### src/rtl/pulse_gen_multi.sv
// Multi-channel programmable pulse generator. Each channel has a period and a high
// time; new settings are shadowed and only take effect at a wrap, a disable or sync.

module pulse_gen_ch #(
    parameter int CW      = 16,
    parameter int DEF_DIV = 250
) (
    input  logic          clk,
    input  logic          reset,
    input  logic          en,
    input  logic          sync,
    input  logic          wr,
    input  logic [CW-1:0] wr_div,
    input  logic [CW-1:0] wr_hi,
    output logic          pending,
    output logic          pulse
);
    localparam logic [CW-1:0] RST_DIV = CW'(DEF_DIV);
    localparam logic [CW-1:0] ONE     = CW'(1);

    logic [CW-1:0] div_q, div_d, hi_q, hi_d;
    logic [CW-1:0] sdiv_q, sdiv_d, shi_q, shi_d;
    logic [CW-1:0] cnt_q, cnt_d, wcnt_q, wcnt_d;
    logic          pend_q, pend_d, pulse_q, pulse_d;
    logic [CW-1:0] eff_div, eff_hi, hi_len;
    logic          wrap;

    // Values that will be active after this edge if it is an apply point.
    assign eff_div = pend_q ? sdiv_q : div_q;
    assign eff_hi  = pend_q ? shi_q : hi_q;
    assign hi_len  = (eff_hi < eff_div) ? eff_hi : eff_div;
    assign wrap    = (cnt_q == div_q - ONE);

    always_comb begin
        div_d   = div_q;
        hi_d    = hi_q;
        sdiv_d  = sdiv_q;
        shi_d   = shi_q;
        pend_d  = pend_q;
        cnt_d   = cnt_q;
        wcnt_d  = wcnt_q;
        pulse_d = pulse_q;
        if (sync || !en) begin
            cnt_d   = '0;
            wcnt_d  = '0;
            pulse_d = 1'b0;
            div_d   = eff_div;
            hi_d    = eff_hi;
            pend_d  = 1'b0;
        end else if (wrap) begin
            cnt_d   = '0;
            div_d   = eff_div;
            hi_d    = eff_hi;
            pend_d  = 1'b0;
            pulse_d = (eff_hi != '0);
            wcnt_d  = (eff_hi != '0) ? hi_len - ONE : '0;
        end else begin
            cnt_d = cnt_q + ONE;
            if (wcnt_q != '0) begin
                wcnt_d  = wcnt_q - ONE;
                pulse_d = 1'b1;
            end else begin
                pulse_d = 1'b0;
            end
        end
        // A write is only accepted while nothing is pending, so it never
        // collides with an apply on the same edge.
        if (wr) begin
            sdiv_d = wr_div;
            shi_d  = wr_hi;
            pend_d = 1'b1;
        end
    end

    always_ff @(posedge clk) begin
        if (reset) begin
            div_q   <= RST_DIV;
            hi_q    <= ONE;
            sdiv_q  <= RST_DIV;
            shi_q   <= ONE;
            pend_q  <= 1'b0;
            cnt_q   <= '0;
            wcnt_q  <= '0;
            pulse_q <= 1'b0;
        end else begin
            div_q   <= div_d;
            hi_q    <= hi_d;
            sdiv_q  <= sdiv_d;
            shi_q   <= shi_d;
            pend_q  <= pend_d;
            cnt_q   <= cnt_d;
            wcnt_q  <= wcnt_d;
            pulse_q <= pulse_d;
        end
    end

    assign pending = pend_q;
    assign pulse   = pulse_q;
endmodule

module pulse_gen_multi #(
    parameter int  NCH     = 4,
    parameter int  CW      = 16,
    parameter int  DEF_DIV = 250,
    localparam int CHW     = (NCH > 1) ? $clog2(NCH) : 1
) (
    input  logic           clk,
    input  logic           reset,
    input  logic [NCH-1:0] en,
    input  logic           sync,
    input  logic           cfg_valid,
    output logic           cfg_ready,
    input  logic [CHW-1:0] cfg_ch,
    input  logic [CW-1:0]  cfg_div,
    input  logic [CW-1:0]  cfg_hi,
    output logic           cfg_err,
    output logic [NCH-1:0] pulse
);
    logic [NCH-1:0] pend, wr_sel;
    logic           cfg_in_range, cfg_ok, cfg_acc;
    logic           cfg_err_d, cfg_err_q;

    // Out-of-range channels report ready so the bad write is accepted and flagged.
    always_comb begin
        cfg_ready    = 1'b1;
        cfg_in_range = 1'b0;
        for (int i = 0; i < NCH; i++) begin
            if (cfg_ch == CHW'(i)) begin
                cfg_in_range = 1'b1;
                cfg_ready    = ~pend[i];
            end
        end
    end

    assign cfg_ok    = cfg_in_range && (cfg_div != '0);
    assign cfg_acc   = cfg_valid && cfg_ready;
    assign cfg_err_d = cfg_acc && !cfg_ok;

    always_ff @(posedge clk) begin
        if (reset) cfg_err_q <= 1'b0;
        else       cfg_err_q <= cfg_err_d;
    end

    assign cfg_err = cfg_err_q;

    for (genvar g = 0; g < NCH; g++) begin : g_ch
        assign wr_sel[g] = cfg_acc && cfg_ok && (cfg_ch == CHW'(g));
        pulse_gen_ch #(.CW(CW), .DEF_DIV(DEF_DIV)) u_ch (
            .clk     (clk),
            .reset   (reset),
            .en      (en[g]),
            .sync    (sync),
            .wr      (wr_sel[g]),
            .wr_div  (cfg_div),
            .wr_hi   (cfg_hi),
            .pending (pend[g]),
            .pulse   (pulse[g])
        );
    end
endmodule

### config.mk
export PLATFORM = ihp-sg13g2
export DESIGN_NAME = pulse_gen_multi
export DESIGN_NICKNAME = d
export VERILOG_FILES = /design/src/rtl/pulse_gen_multi.sv
export SDC_FILE = /design/constraint.sdc
export NUM_CORES = 1
export LEC_CHECK = 0
export ABC_AREA = 0
export ABC_CLOCK_PERIOD_IN_PS = 2300
export BUFFER_PORTS_ARGS = -buffer_cell sg13g2_buf_4
export CORE_UTILIZATION = 45
export DETAILED_ROUTE_END_ITERATION = 16
export GPL_TIMING_DRIVEN = 1
export HOLD_SLACK_MARGIN = 0.15
export PLACE_DENSITY = 0.61
export REMOVE_ABC_BUFFERS = 1
export SLEW_MARGIN = 30
export SYNTH_ARGS = -nofsm -noshare
export SYNTH_HDL_FRONTEND = slang
export SYNTH_SLANG_ARGS = --single-unit
### constraint.sdc
create_clock -name clk -period 2.3 [get_ports clk]
set_input_delay 0.23 -clock clk [delete_from_list [all_inputs] [get_ports clk]]
set_output_delay 0.23 -clock clk [all_outputs]
set_load 0.005 [all_outputs]
==> flow_summary.yaml, run 1 <==
power_and_ir_drop:
  p_total_mw: 20.17
  p_leak_nw: 3602
  swShare_pct: 21.97
  p_clk_share_pct: 31.4
  power.net_switching_mw: 4.432
  internal_power_mw: 15.73
  p_comb_share_pct: 18.7
  peakVddDrop_v: 0.009881
  pwr-share-seq_pct: 49.9
  cellPowerDensity_nw_per_um2: 363.2
timing:
  setup_viol: 0
  finalCritPeriodShare_pct: 94.57
  drv_fanout: 0
  post-route-min-period_ps: 2175
  worst_clock_skew_ps: 9.797
  holdWs_ps: 215.5
  hold_viol_final: 0
  timing.slew.headroom_pct: 85.58
  finalMaxSlewViolations: 0
  fin_tns_setup_ps: 0
  worstMarginPinSlew_ps: 361.5
  fmax_mhz: 459.8
  setup_ws_ps: 124.9
worst_setup_path:
  cpMostUsedCell: "a221oi_1"
  end_kind: "flop"
  start_kind: "flop"
  worstPathMaxFanout: 5
  cpMaxStageDelayCell: "mux4_1"
  slowest_delay_ps: 280
  worst-r2r-setup-slack_ps: 120
  worstPathArrival_ps: 2340
  cp.required_ps: 2470
  critical_path_class: "flop to flop"
  path_cells: "buf_1, and2_1, nor2_1, o21ai_1, a221oi_1, a221oi_1, a221oi_1, buf_8, mux4_1, nor4_2, nor2b_2, xnor2_1, o21ai_1"
  r2r_cells: 13
drt:
  totalWireLength_um: 98030
  first_iter_violations: 1046
  firstDrtPassIters: 5
  drcViolationCount: 0
  vias_per_cell: 5.803
  wl_per_cell_um: 25.30
  final_antenna_net_count: 0
  num_vias: 22490
clock_network:
  cts_root_buffer: "buf_16"
  clock-sinks: 393
  clk_pin_slew_ps: 30
  numCtsBuffers: 59
  cts_tree: "built"
  cts_max_path_buffers: 3
  htreeDepth: 3
  clk_latency_ps: 300
floorplanning:
  die_area_um2: 134600
  core_um2: 108900
  num_tap_cells: 0
  initial_core_util_pct: 45.51
  die_w_um: 366.9
  die_h_um: 366.9
  rows: 87
  io_pins: 48
global_route:
  grt_max_degree: 9
  grt_overflow: 0
  grt_pass1_wl_um: 153900
  antenna_found_initial: 0
  grt_usage_pct: 9.503
  grt_pass1_vias: 22990
synth:
  ys_ff_latch: 393
  synth_flop_cell: "dfrbpq_1"
  avgSynthCellArea_um2: 14.49
  syn_area_um2: 49570
  synth_cell_types: 41
  seq_area_frac_synth_pct: 38.84
  yosysWarnings: 1
  syn_inst: 3420
cells_and_area:
  nNetsFinal: 3911
  antenna_cells: 0
  final_cell_mix: "nand2_1 (498), tiehi (393), dfrbpq_1 (389), buf_1 (307), a21oi_1 (262)"
  area_growth_pct: 12.04
  fillCellCount: 6361
  drive_gt1_share_pct: 7.329
  fin_area_um2: 55530
  layout_commonest_cell: "nand2_1"
place:
  place_congestion: 0.5001
  io_buffers: 47
  postPlaceCellArea_um2: 51590
  dp_hpwl_um: 76250
  dp_slack_ps: -51.10
min_path:
  hold_class: "input pin to flop"
  whs_path_depth: 3
flow_run:
  cap_viol_max_count: 0
status:
  outcome: "finished clean"
## timing repair
action | in CTS | in global routing
setup endpoints to repair | 5 | 168
setup buffers | 1 | 24
resized for setup | 1 | 43
endpoints found under the hold margin | 124 | 0
hold buffers | 33 | 0
pin swaps | 2 | 19
## power by group through the flow
| stage | logic, mW | clock network [mW] | registers (mW) |
|---|---|---|---|
| 4_1_cts | 3.74 | 6.42 | 10.1 |
| 3_3_place_gp | 3.66 | 0 | 10.1 |
| 6_report | 3.77 | 6.33 | 10.1 |
| 2_1_floorplan | 2.81 | 0 | 10.1 |
| 3_5_place_dp | 3.67 | 0 | 10.1 |
| 5_1_grt | 4.22 | 6.67 | 10.1 |
## cells in the mapped netlist (4+ instances only)
cell type	instances	share of area [%]
nor4_2	14	0.61
xnor2_1	144	4.2
a21oi_2	14	0.41
or4_1	19	0.56
o21ai_1	192	3.5
mux4_1	29	2.2
inv_1	118	1.3
nor4_1	44	0.97
dfrbpq_1	393	39
buf_2	102	1.9
and2_1	73	1.3
a221oi_1	25	0.73
a21oi_1	263	4.8
nor2_1	240	3.5
and4_1	8	0.23
nand2_1	498	7.3
nand3_1	94	1.7
a22oi_1	34	0.74
a21o_1	27	0.69
nor3_2	5	0.16
or3_1	18	0.46
nor2_2	4	0.088
mux2_1	118	4.3
or2_1	38	0.70
nand3b_1	19	0.49
nand2b_2	4	0.12
buf_4	50	1.5
xor2_1	88	2.6
nand2_2	12	0.26
buf_8	38	1.8
nand4_1	32	0.70
nor2b_1	121	2.2
nand2b_1	124	2.3
nor3_1	110	2.0
and3_1	12	0.31
buf_1	288	4.2
## metal layers
metal,vias to the layer above,routed length (um),GRT usage (%)
Metal3,372,45370,16.01
Metal5,-,52,0
Metal4,6,2241,0.006252
Metal2,10050,50370,22.53
Metal1,12060,-,-
## worst max-delay path, delay by kind of cell (launching register included)
kind | cells | cell delay, ps
DFF | 1 | 210
muxes | 1 | 280
buffers and inverters | 2 | 250
xor gates and xnor gates | 1 | 90
AOI/OAI and AO/OA | 5 | 660
and+or+nand+nor | 4 | 550
## state kept, by name (all words and copies together), names as in the netlist
register,flops
cfg_err,1
g_ch.u_ch.cnt_q,64
g_ch.u_ch.div_q,64
g_ch.u_ch.hi_q,64
g_ch.u_ch.pending,4
g_ch.u_ch.pulse,4
g_ch.u_ch.sdiv_q,64
g_ch.u_ch.shi_q,64
g_ch.u_ch.wcnt_q,64
## through the flow
| step | utilization (%) | cells |
|---|---|---|
| 2_1_floorplan | - | 3333 |
| 3_3_place_gp | 47.37 | 3750 |
| 3_5_place_dp | 47.37 | 3750 |
| 4_1_cts | 50.63 | 3851 |
| 5_1_grt | 50.98 | 3875 |
| 6_report | 50.98 | 3875 |
## cell families (layout without fill, tap and decap cells)
logic type | count (synthesis) | in the layout | synth area share (%)
AND/OR/NAND/NOR | 1492 | 1492 | 26.10
buffers and inverters | 600 | 663 | 10.79
AO/OA/AOI/OAI | 555 | 555 | 10.91
flip-flops | 393 | 393 | 38.84
XOR/XNOR | 232 | 232 | 6.794
multiplexers | 147 | 147 | 6.549
other | 1 | 393 | 0.01464
## final timing paths
kind | start | endpoint
setup / recovery | g_ch[1].u_ch.pending | g_ch[1].u_ch.wcnt_q[15]
hold / removal | en[2] | g_ch[2].u_ch.pulse
setup reg to reg | g_ch[1].u_ch.pending | g_ch[1].u_ch.wcnt_q[15]
hold reg to reg | g_ch[0].u_ch.wcnt_q[15] | g_ch[0].u_ch.wcnt_q[15]
## cell type report
class | instances | area [um^2] | share of cell area, %
multi-input cells | 2426 | 25070 | 45.14
flip-flops and latches | 393 | 19260 | 34.68
tie cells | 393 | 2852 | 5.136
inverters | 121 | 664.1 | 1.196
clock buffers | 66 | 2994 | 5.391
clock inverters | 1 | 5.443 | 0.009802
repair buffers | 475 | 4688 | 8.443
(Power assumes the default switching activity.)
==> inputs of run 2 (changes only) <==
--- a/config.mk
+++ b/config.mk
@@ -7,9 +7,9 @@
 export LEC_CHECK = 0
 export ABC_AREA = 0
 export ABC_CLOCK_PERIOD_IN_PS = 2300
-export BUFFER_PORTS_ARGS = -buffer_cell sg13g2_buf_4
 export CORE_UTILIZATION = 45
 export DETAILED_ROUTE_END_ITERATION = 16
+export DONT_BUFFER_PORTS = 1
 export GPL_TIMING_DRIVEN = 1
 export HOLD_SLACK_MARGIN = 0.15
 export PLACE_DENSITY = 0.61
==> flow_summary.yaml, run 2 (same netlist as run 1, synthesis figures left out) <==
clock_network:
  numCtsBuffers: 59
  htreeDepth: 3
  clk_latency_ps: 290
  clock-sinks: 393
  clk_pin_slew_ps: 30
  cts_tree: "built"
  cts_max_path_buffers: 3
  cts_root_buffer: "buf_16"
floorplanning:
  die_h_um: 366.9
  die_w_um: 366.9
  io_pins: 48
  core_um2: 108900
  initial_core_util_pct: 45.51
  die_area_um2: 134600
  rows: 87
  num_tap_cells: 0
worst_setup_path:
  path_cells: "nor2b_1, o21ai_1, o21ai_1, a221oi_1, o21ai_1, a221oi_1, buf_8, mux4_1, or2_1, nor3_2, mux2_1, nand2b_1"
  cpMaxStageDelayCell: "mux4_1"
  r2r_end: "g_ch[0].u_ch.wcnt_q[13]"
  cpMostUsedCell: "o21ai_1"
  r2r_cells: 12
  start_kind: "flop"
  worst-r2r-setup-slack_ps: 120
  slowest_delay_ps: 290
  worstPathArrival_ps: 2360
  worstPathMaxFanout: 7
  regToRegStartpoint: "g_ch[0].u_ch.shi_q[1]"
  end_kind: "flop"
  cp.required_ps: 2480
  critical_path_class: "flop to flop"
timing:
  finalMaxSlewViolations: 0
  timing.slew.headroom_pct: 85.47
  hold_viol_final: 0
  fin_tns_setup_ps: 0
  drv_fanout: 0
  worstMarginPinSlew_ps: 364.3
  setup_viol: 0
  fmax_mhz: 458.7
  worst_clock_skew_ps: 9.293
  post-route-min-period_ps: 2180
  holdWs_ps: 73.66
  finalCritPeriodShare_pct: 94.78
drt:
  firstDrtPassIters: 4
  drcViolationCount: 0
  wl_per_cell_um: 25.46
  num_vias: 22360
  top_layer_used: "Metal5"
  wl_metal2_um: 50410
  wl_metal4_um: 2437
  final_antenna_net_count: 0
  first_iter_violations: 1108
  route.metal3.wl_um: 44260
  totalWireLength_um: 97570
  vias_per_cell: 5.834
cells_and_area:
  nNetsFinal: 3867
  drive_gt1_share_pct: 6.421
  multi_input_area_um2: 25080
  fillCellCount: 6428
  seqCellArea_um2: 19260
  layout_commonest_cell: "nand2_1"
  fin_util_pct: 50.41
  final_cell_mix: "nand2_1 (497), tiehi (393), dfrbpq_1 (387), buf_1 (296), a21oi_1 (263)"
  area_growth_pct: 10.77
global_route:
  grt_usage_pct: 9.376
  grt_max_degree: 177
  grt_pass1_wl_um: 151200
  antenna_found_initial: 4
  grt_pass1_vias: 22450
  grt_overflow: 0
power_and_ir_drop:
  peakVddDrop_v: 0.03525
  pwr-share-seq_pct: 50.2
  swShare_pct: 21.75
  p_leak_nw: 3618
  power.net_switching_mw: 4.362
  p_clk_share_pct: 31.5
  cellPowerDensity_nw_per_um2: 365.3
  p_comb_share_pct: 18.3
  internal_power_mw: 15.69
place:
  dp_hpwl_um: 74510
  place_congestion: 0.5015
  io_buffers: 0
min_path:
  min_from: "reset"
  hold_class: "input pin to flop"
  min_to: "g_ch[0].u_ch.div_q[11]"
  whs_path_depth: 1
status:
  outcome: "finished clean"
flow_run:
  cap_viol_max_count: 0
[run 2: changes by cell type in the layout (fill, tap and decap cells not counted), moves of 5 or more]
cell,delta
buf_2,+10
buf_8,-5
buf_1,-11
dlygate4sd3_1,+5
buf_4,-43
[run 2: power by group through the flow]
stage	clock network [mW]	registers [mW]	logic, mW
after floorplan	0	10.1	2.81
after global placement	0	10.1	3.49
after detailed placement	0	10.1	3.50
after CTS	6.41	10.1	3.63
after global routing	6.66	10.1	4.12
final	6.33	10.1	3.66
[run 2: timing repair]
| item | CTS | global route |
|---|---|---|
| gates cloned | 0 | 0 |
| setup endpoints to repair | 1 | 206 |
| hold buffers | 38 | 0 |
| setup buffers | 0 | 24 |
| hold endpoints to repair | 146 | 0 |
| pin swaps | 0 | 11 |
| gates resized for setup | 2 | 35 |
[run 2: stage by stage]
stage	std cells	setup slack, ps	instance area, um^2	total power [mW]
after global routing	3831	-15.74	54900	20.89
after global placement	3700	12.27	50890	13.62
after detailed placement	3700	0.3966	50890	13.65
after floorplan	3333	-1866	47730	12.89
final	3832	120.0	54900	20.06
after CTS	3805	7.936	54520	20.11
[run 2: cell type report]
type | instances | share of cell area, %
Timing Repair Buffer | 431 | 7.356
Antenna cell | 1 | 0.009914
Clock buffer | 66 | 5.453
Multi-Input combinational cell | 2426 | 45.68
Sequential cell | 393 | 35.09
Tie cell | 393 | 5.195
Inverter | 121 | 1.210
Clock inverter | 1 | 0.009914
[run 2: per-layer routing]
metal,up-vias,GRT usage (%)
Metal4,23,0.07815
Metal3,405,15.49
Metal5,-,0.1329
Metal1,11970,-
Metal2,9961,22.38
[run 2: how the worst max path moves through the flow]
stage                                      from                 endpoint  slack [ps]  depth (start not counted)
after floorplan            g_ch[0].u_ch.pending  g_ch[0].u_ch.wcnt_q[15]       -1870                         11
after global placement     g_ch[1].u_ch.pending  g_ch[1].u_ch.wcnt_q[15]          10                         13
after detailed placement   g_ch[1].u_ch.pending  g_ch[1].u_ch.wcnt_q[15]         0.4                         13
after CTS                 g_ch[2].u_ch.div_q[1]   g_ch[2].u_ch.wcnt_q[5]           8                         12
after global routing       g_ch[0].u_ch.pending  g_ch[0].u_ch.wcnt_q[11]         -20                         14
final                     g_ch[0].u_ch.shi_q[1]  g_ch[0].u_ch.wcnt_q[13]         120                         12
[run 2: worst max-delay path, delay by kind of cell, from the launching register on]
family / cells / cell delay (ps)
AO/OA/AOI/OAI: 5 / 700
AND/OR/NAND/NOR: 4 / 510
multiplexers: 2 / 480
flip-flops: 1 / 240
buffers and inverters: 1 / 140
==> inputs of run 3 (changes only) <==
--- a/config.mk
+++ b/config.mk
@@ -7,6 +7,7 @@
 export LEC_CHECK = 0
 export ABC_AREA = 0
 export ABC_CLOCK_PERIOD_IN_PS = 2300
+export CORE_MARGIN = 20
 export CORE_UTILIZATION = 45
 export DETAILED_ROUTE_END_ITERATION = 16
 export DONT_BUFFER_PORTS = 1
==> flow_summary.yaml, run 3 (same netlist as run 1, synthesis figures left out) <==
timing:
  rsz0062_at_grt: "true"
  timing.slew.headroom_pct: 85.63
  drv_fanout: 0
  worstMarginPinSlew_ps: 360.3
  finalCritPeriodShare_pct: 96.77
  post-route-min-period_ps: 2226
  setup_viol: 0
  finalMaxSlewViolations: 0
  setup_ws_ps: 74.35
  worst_clock_skew_ps: 7.436
  hold_viol_final: 0
  fmax_mhz: 449.3
global_route:
  grt_pass1_vias: 22470
  antenna_found_initial: 1
  grt_usage_pct: 9.244
  grt_overflow: 0
  grt_pass1_wl_um: 152300
  grt_max_degree: 178
worst_setup_path:
  worstPathMaxFanout: 8
  cp.required_ps: 2470
  end_kind: "flop"
  worstPathArrival_ps: 2390
  start_kind: "flop"
  critical_path_class: "flop to flop"
power_and_ir_drop:
  power.net_switching_mw: 4.400
  p_leak_nw: 3622
  pwr-share-seq_pct: 50.0
  cellPowerDensity_nw_per_um2: 364.8
  internal_power_mw: 15.71
  p_clk_share_pct: 31.5
  p_comb_share_pct: 18.5
  swShare_pct: 21.88
  p_total_mw: 20.11
  peakVddDrop_v: 0.01009
drt:
  totalWireLength_um: 99360
  final_antenna_net_count: 0
  route.metal3.wl_um: 46470
  wl_metal2_um: 49850
  wl_per_cell_um: 25.75
  first_iter_violations: 1123
  drcViolationCount: 0
  num_vias: 22470
  firstDrtPassIters: 5
  vias_per_cell: 5.824
  wl_metal4_um: 2740
cells_and_area:
  layout_commonest_cell: "nand2_1"
  area_growth_pct: 11.23
  seqCellArea_um2: 19260
  fillCellCount: 6396
  drive_gt1_share_pct: 6.589
  nNetsFinal: 3891
  multi_input_area_um2: 25090
  stdcell_count: 3858
  final_cell_mix: "nand2_1 (498), tiehi (393), dfrbpq_1 (389), buf_1 (316), a21oi_1 (258)"
clock_network:
  cts_root_buffer: "buf_16"
  cts_tree: "built"
  clk_pin_slew_ps: 30
  htreeDepth: 3
  numCtsBuffers: 59
  clock-sinks: 393
  clk_latency_ps: 290
  cts_max_path_buffers: 3
place:
  dp_hpwl_um: 74650
  io_buffers: 0
  place_inst: 3708
  place_congestion: 0.4995
  dp_slack_ps: -8.073
floorplanning:
  io_pins: 48
  die_w_um: 371.9
  die_h_um: 371.9
  rows: 87
  num_tap_cells: 0
  core_um2: 109100
  initial_core_util_pct: 45.44
  die_area_um2: 138300
flow_run:
  cap_viol_max_count: 0
min_path:
  hold_class: "input pin to flop"
status:
  outcome: "finished clean"
==> run 3: changes by cell type in the layout (fill, tap and decap cells not counted), moves of 3 or more <==
| cell | before | now |
|---|---|---|
| buf_4 | 21 | 16 |
| a21oi_2 | 14 | 19 |
| buf_1 | 296 | 316 |
| buf_8 | 19 | 22 |
| a21oi_1 | 263 | 258 |
| buf_2 | 57 | 62 |
==> run 3: cell type report <==
type / count / share of cell area (%)
clock inverter: 1 / 0.009873
antenna: 3 / 0.02962
tie: 393 / 5.174
sequential: 393 / 34.94
multi-input combinational: 2426 / 45.52
clock buffer: 66 / 5.430
inverter: 121 / 1.208
timing repair buffer: 455 / 7.698
==> run 3: worst paths after layout <==
kind / end / from / depth (start not counted) / slack, ps
setup reg to reg: g_ch[1].u_ch.wcnt_q[15] / g_ch[1].u_ch.pending / 13 / 70
setup / recovery: g_ch[1].u_ch.wcnt_q[15] / g_ch[1].u_ch.pending / 13 / 70
hold / removal: g_ch[0].u_ch.hi_q[11] / reset / 1 / 60
hold reg to reg: g_ch[1].u_ch.wcnt_q[15] / g_ch[1].u_ch.wcnt_q[15] / 2 / 300
==> run 3: what timing repair did <==
item,in CTS,in global routing
pin swaps,0,27
endpoints found under the hold margin,138,0
setup buffers,0,39
setup endpoints to repair,2,203
hold buffers,39,0
cloned,0,0
resized for setup,3,49
==> run 3: critical path, stage by stage, from the launching register on <==
cell	delay, ps
dfrbpq_1	220
buf_8	110
and2_1	110
a21o_1	100
a22oi_1	100
a221oi_1	250
a221oi_1	150
a221oi_1	180
buf_8	150
mux4_1	270
nor4_2	170
nor2b_1	140
xnor2_1	100
o21ai_1	60
==> run 3: per-layer routing <==
metal	GRT usage [%]	up-vias	share of wire (%)
Metal3	15.79	372	47
Metal5	0	-	0.29
Metal2	21.64	10070	50
Metal4	0.09464	15	2.8
Metal1	-	12010	-
==> run 3: power by group through the flow <==
stage	combinational (mW)	clock, mW	sequential [mW]
finish	3.72	6.33	10.1
global placement	3.53	0	10.1
detailed placement	3.56	0	10.1
floorplan	2.81	0	10.1
global route	4.15	6.66	10.1
CTS	3.68	6.41	10.1
==> run 3: metrics by stage <==
step	TNS [ps]	util, %	cell area [um^2]	hold slack [ps]
global route	-413.0	50.53	55110	183.6
CTS	0	49.99	54530	160.8
floorplan	-92110	-	47730	267.3
global placement	-45.00	46.65	50880	285.1
detailed placement	-8.073	46.65	50880	281.0
finish	0	50.54	55130	60.52
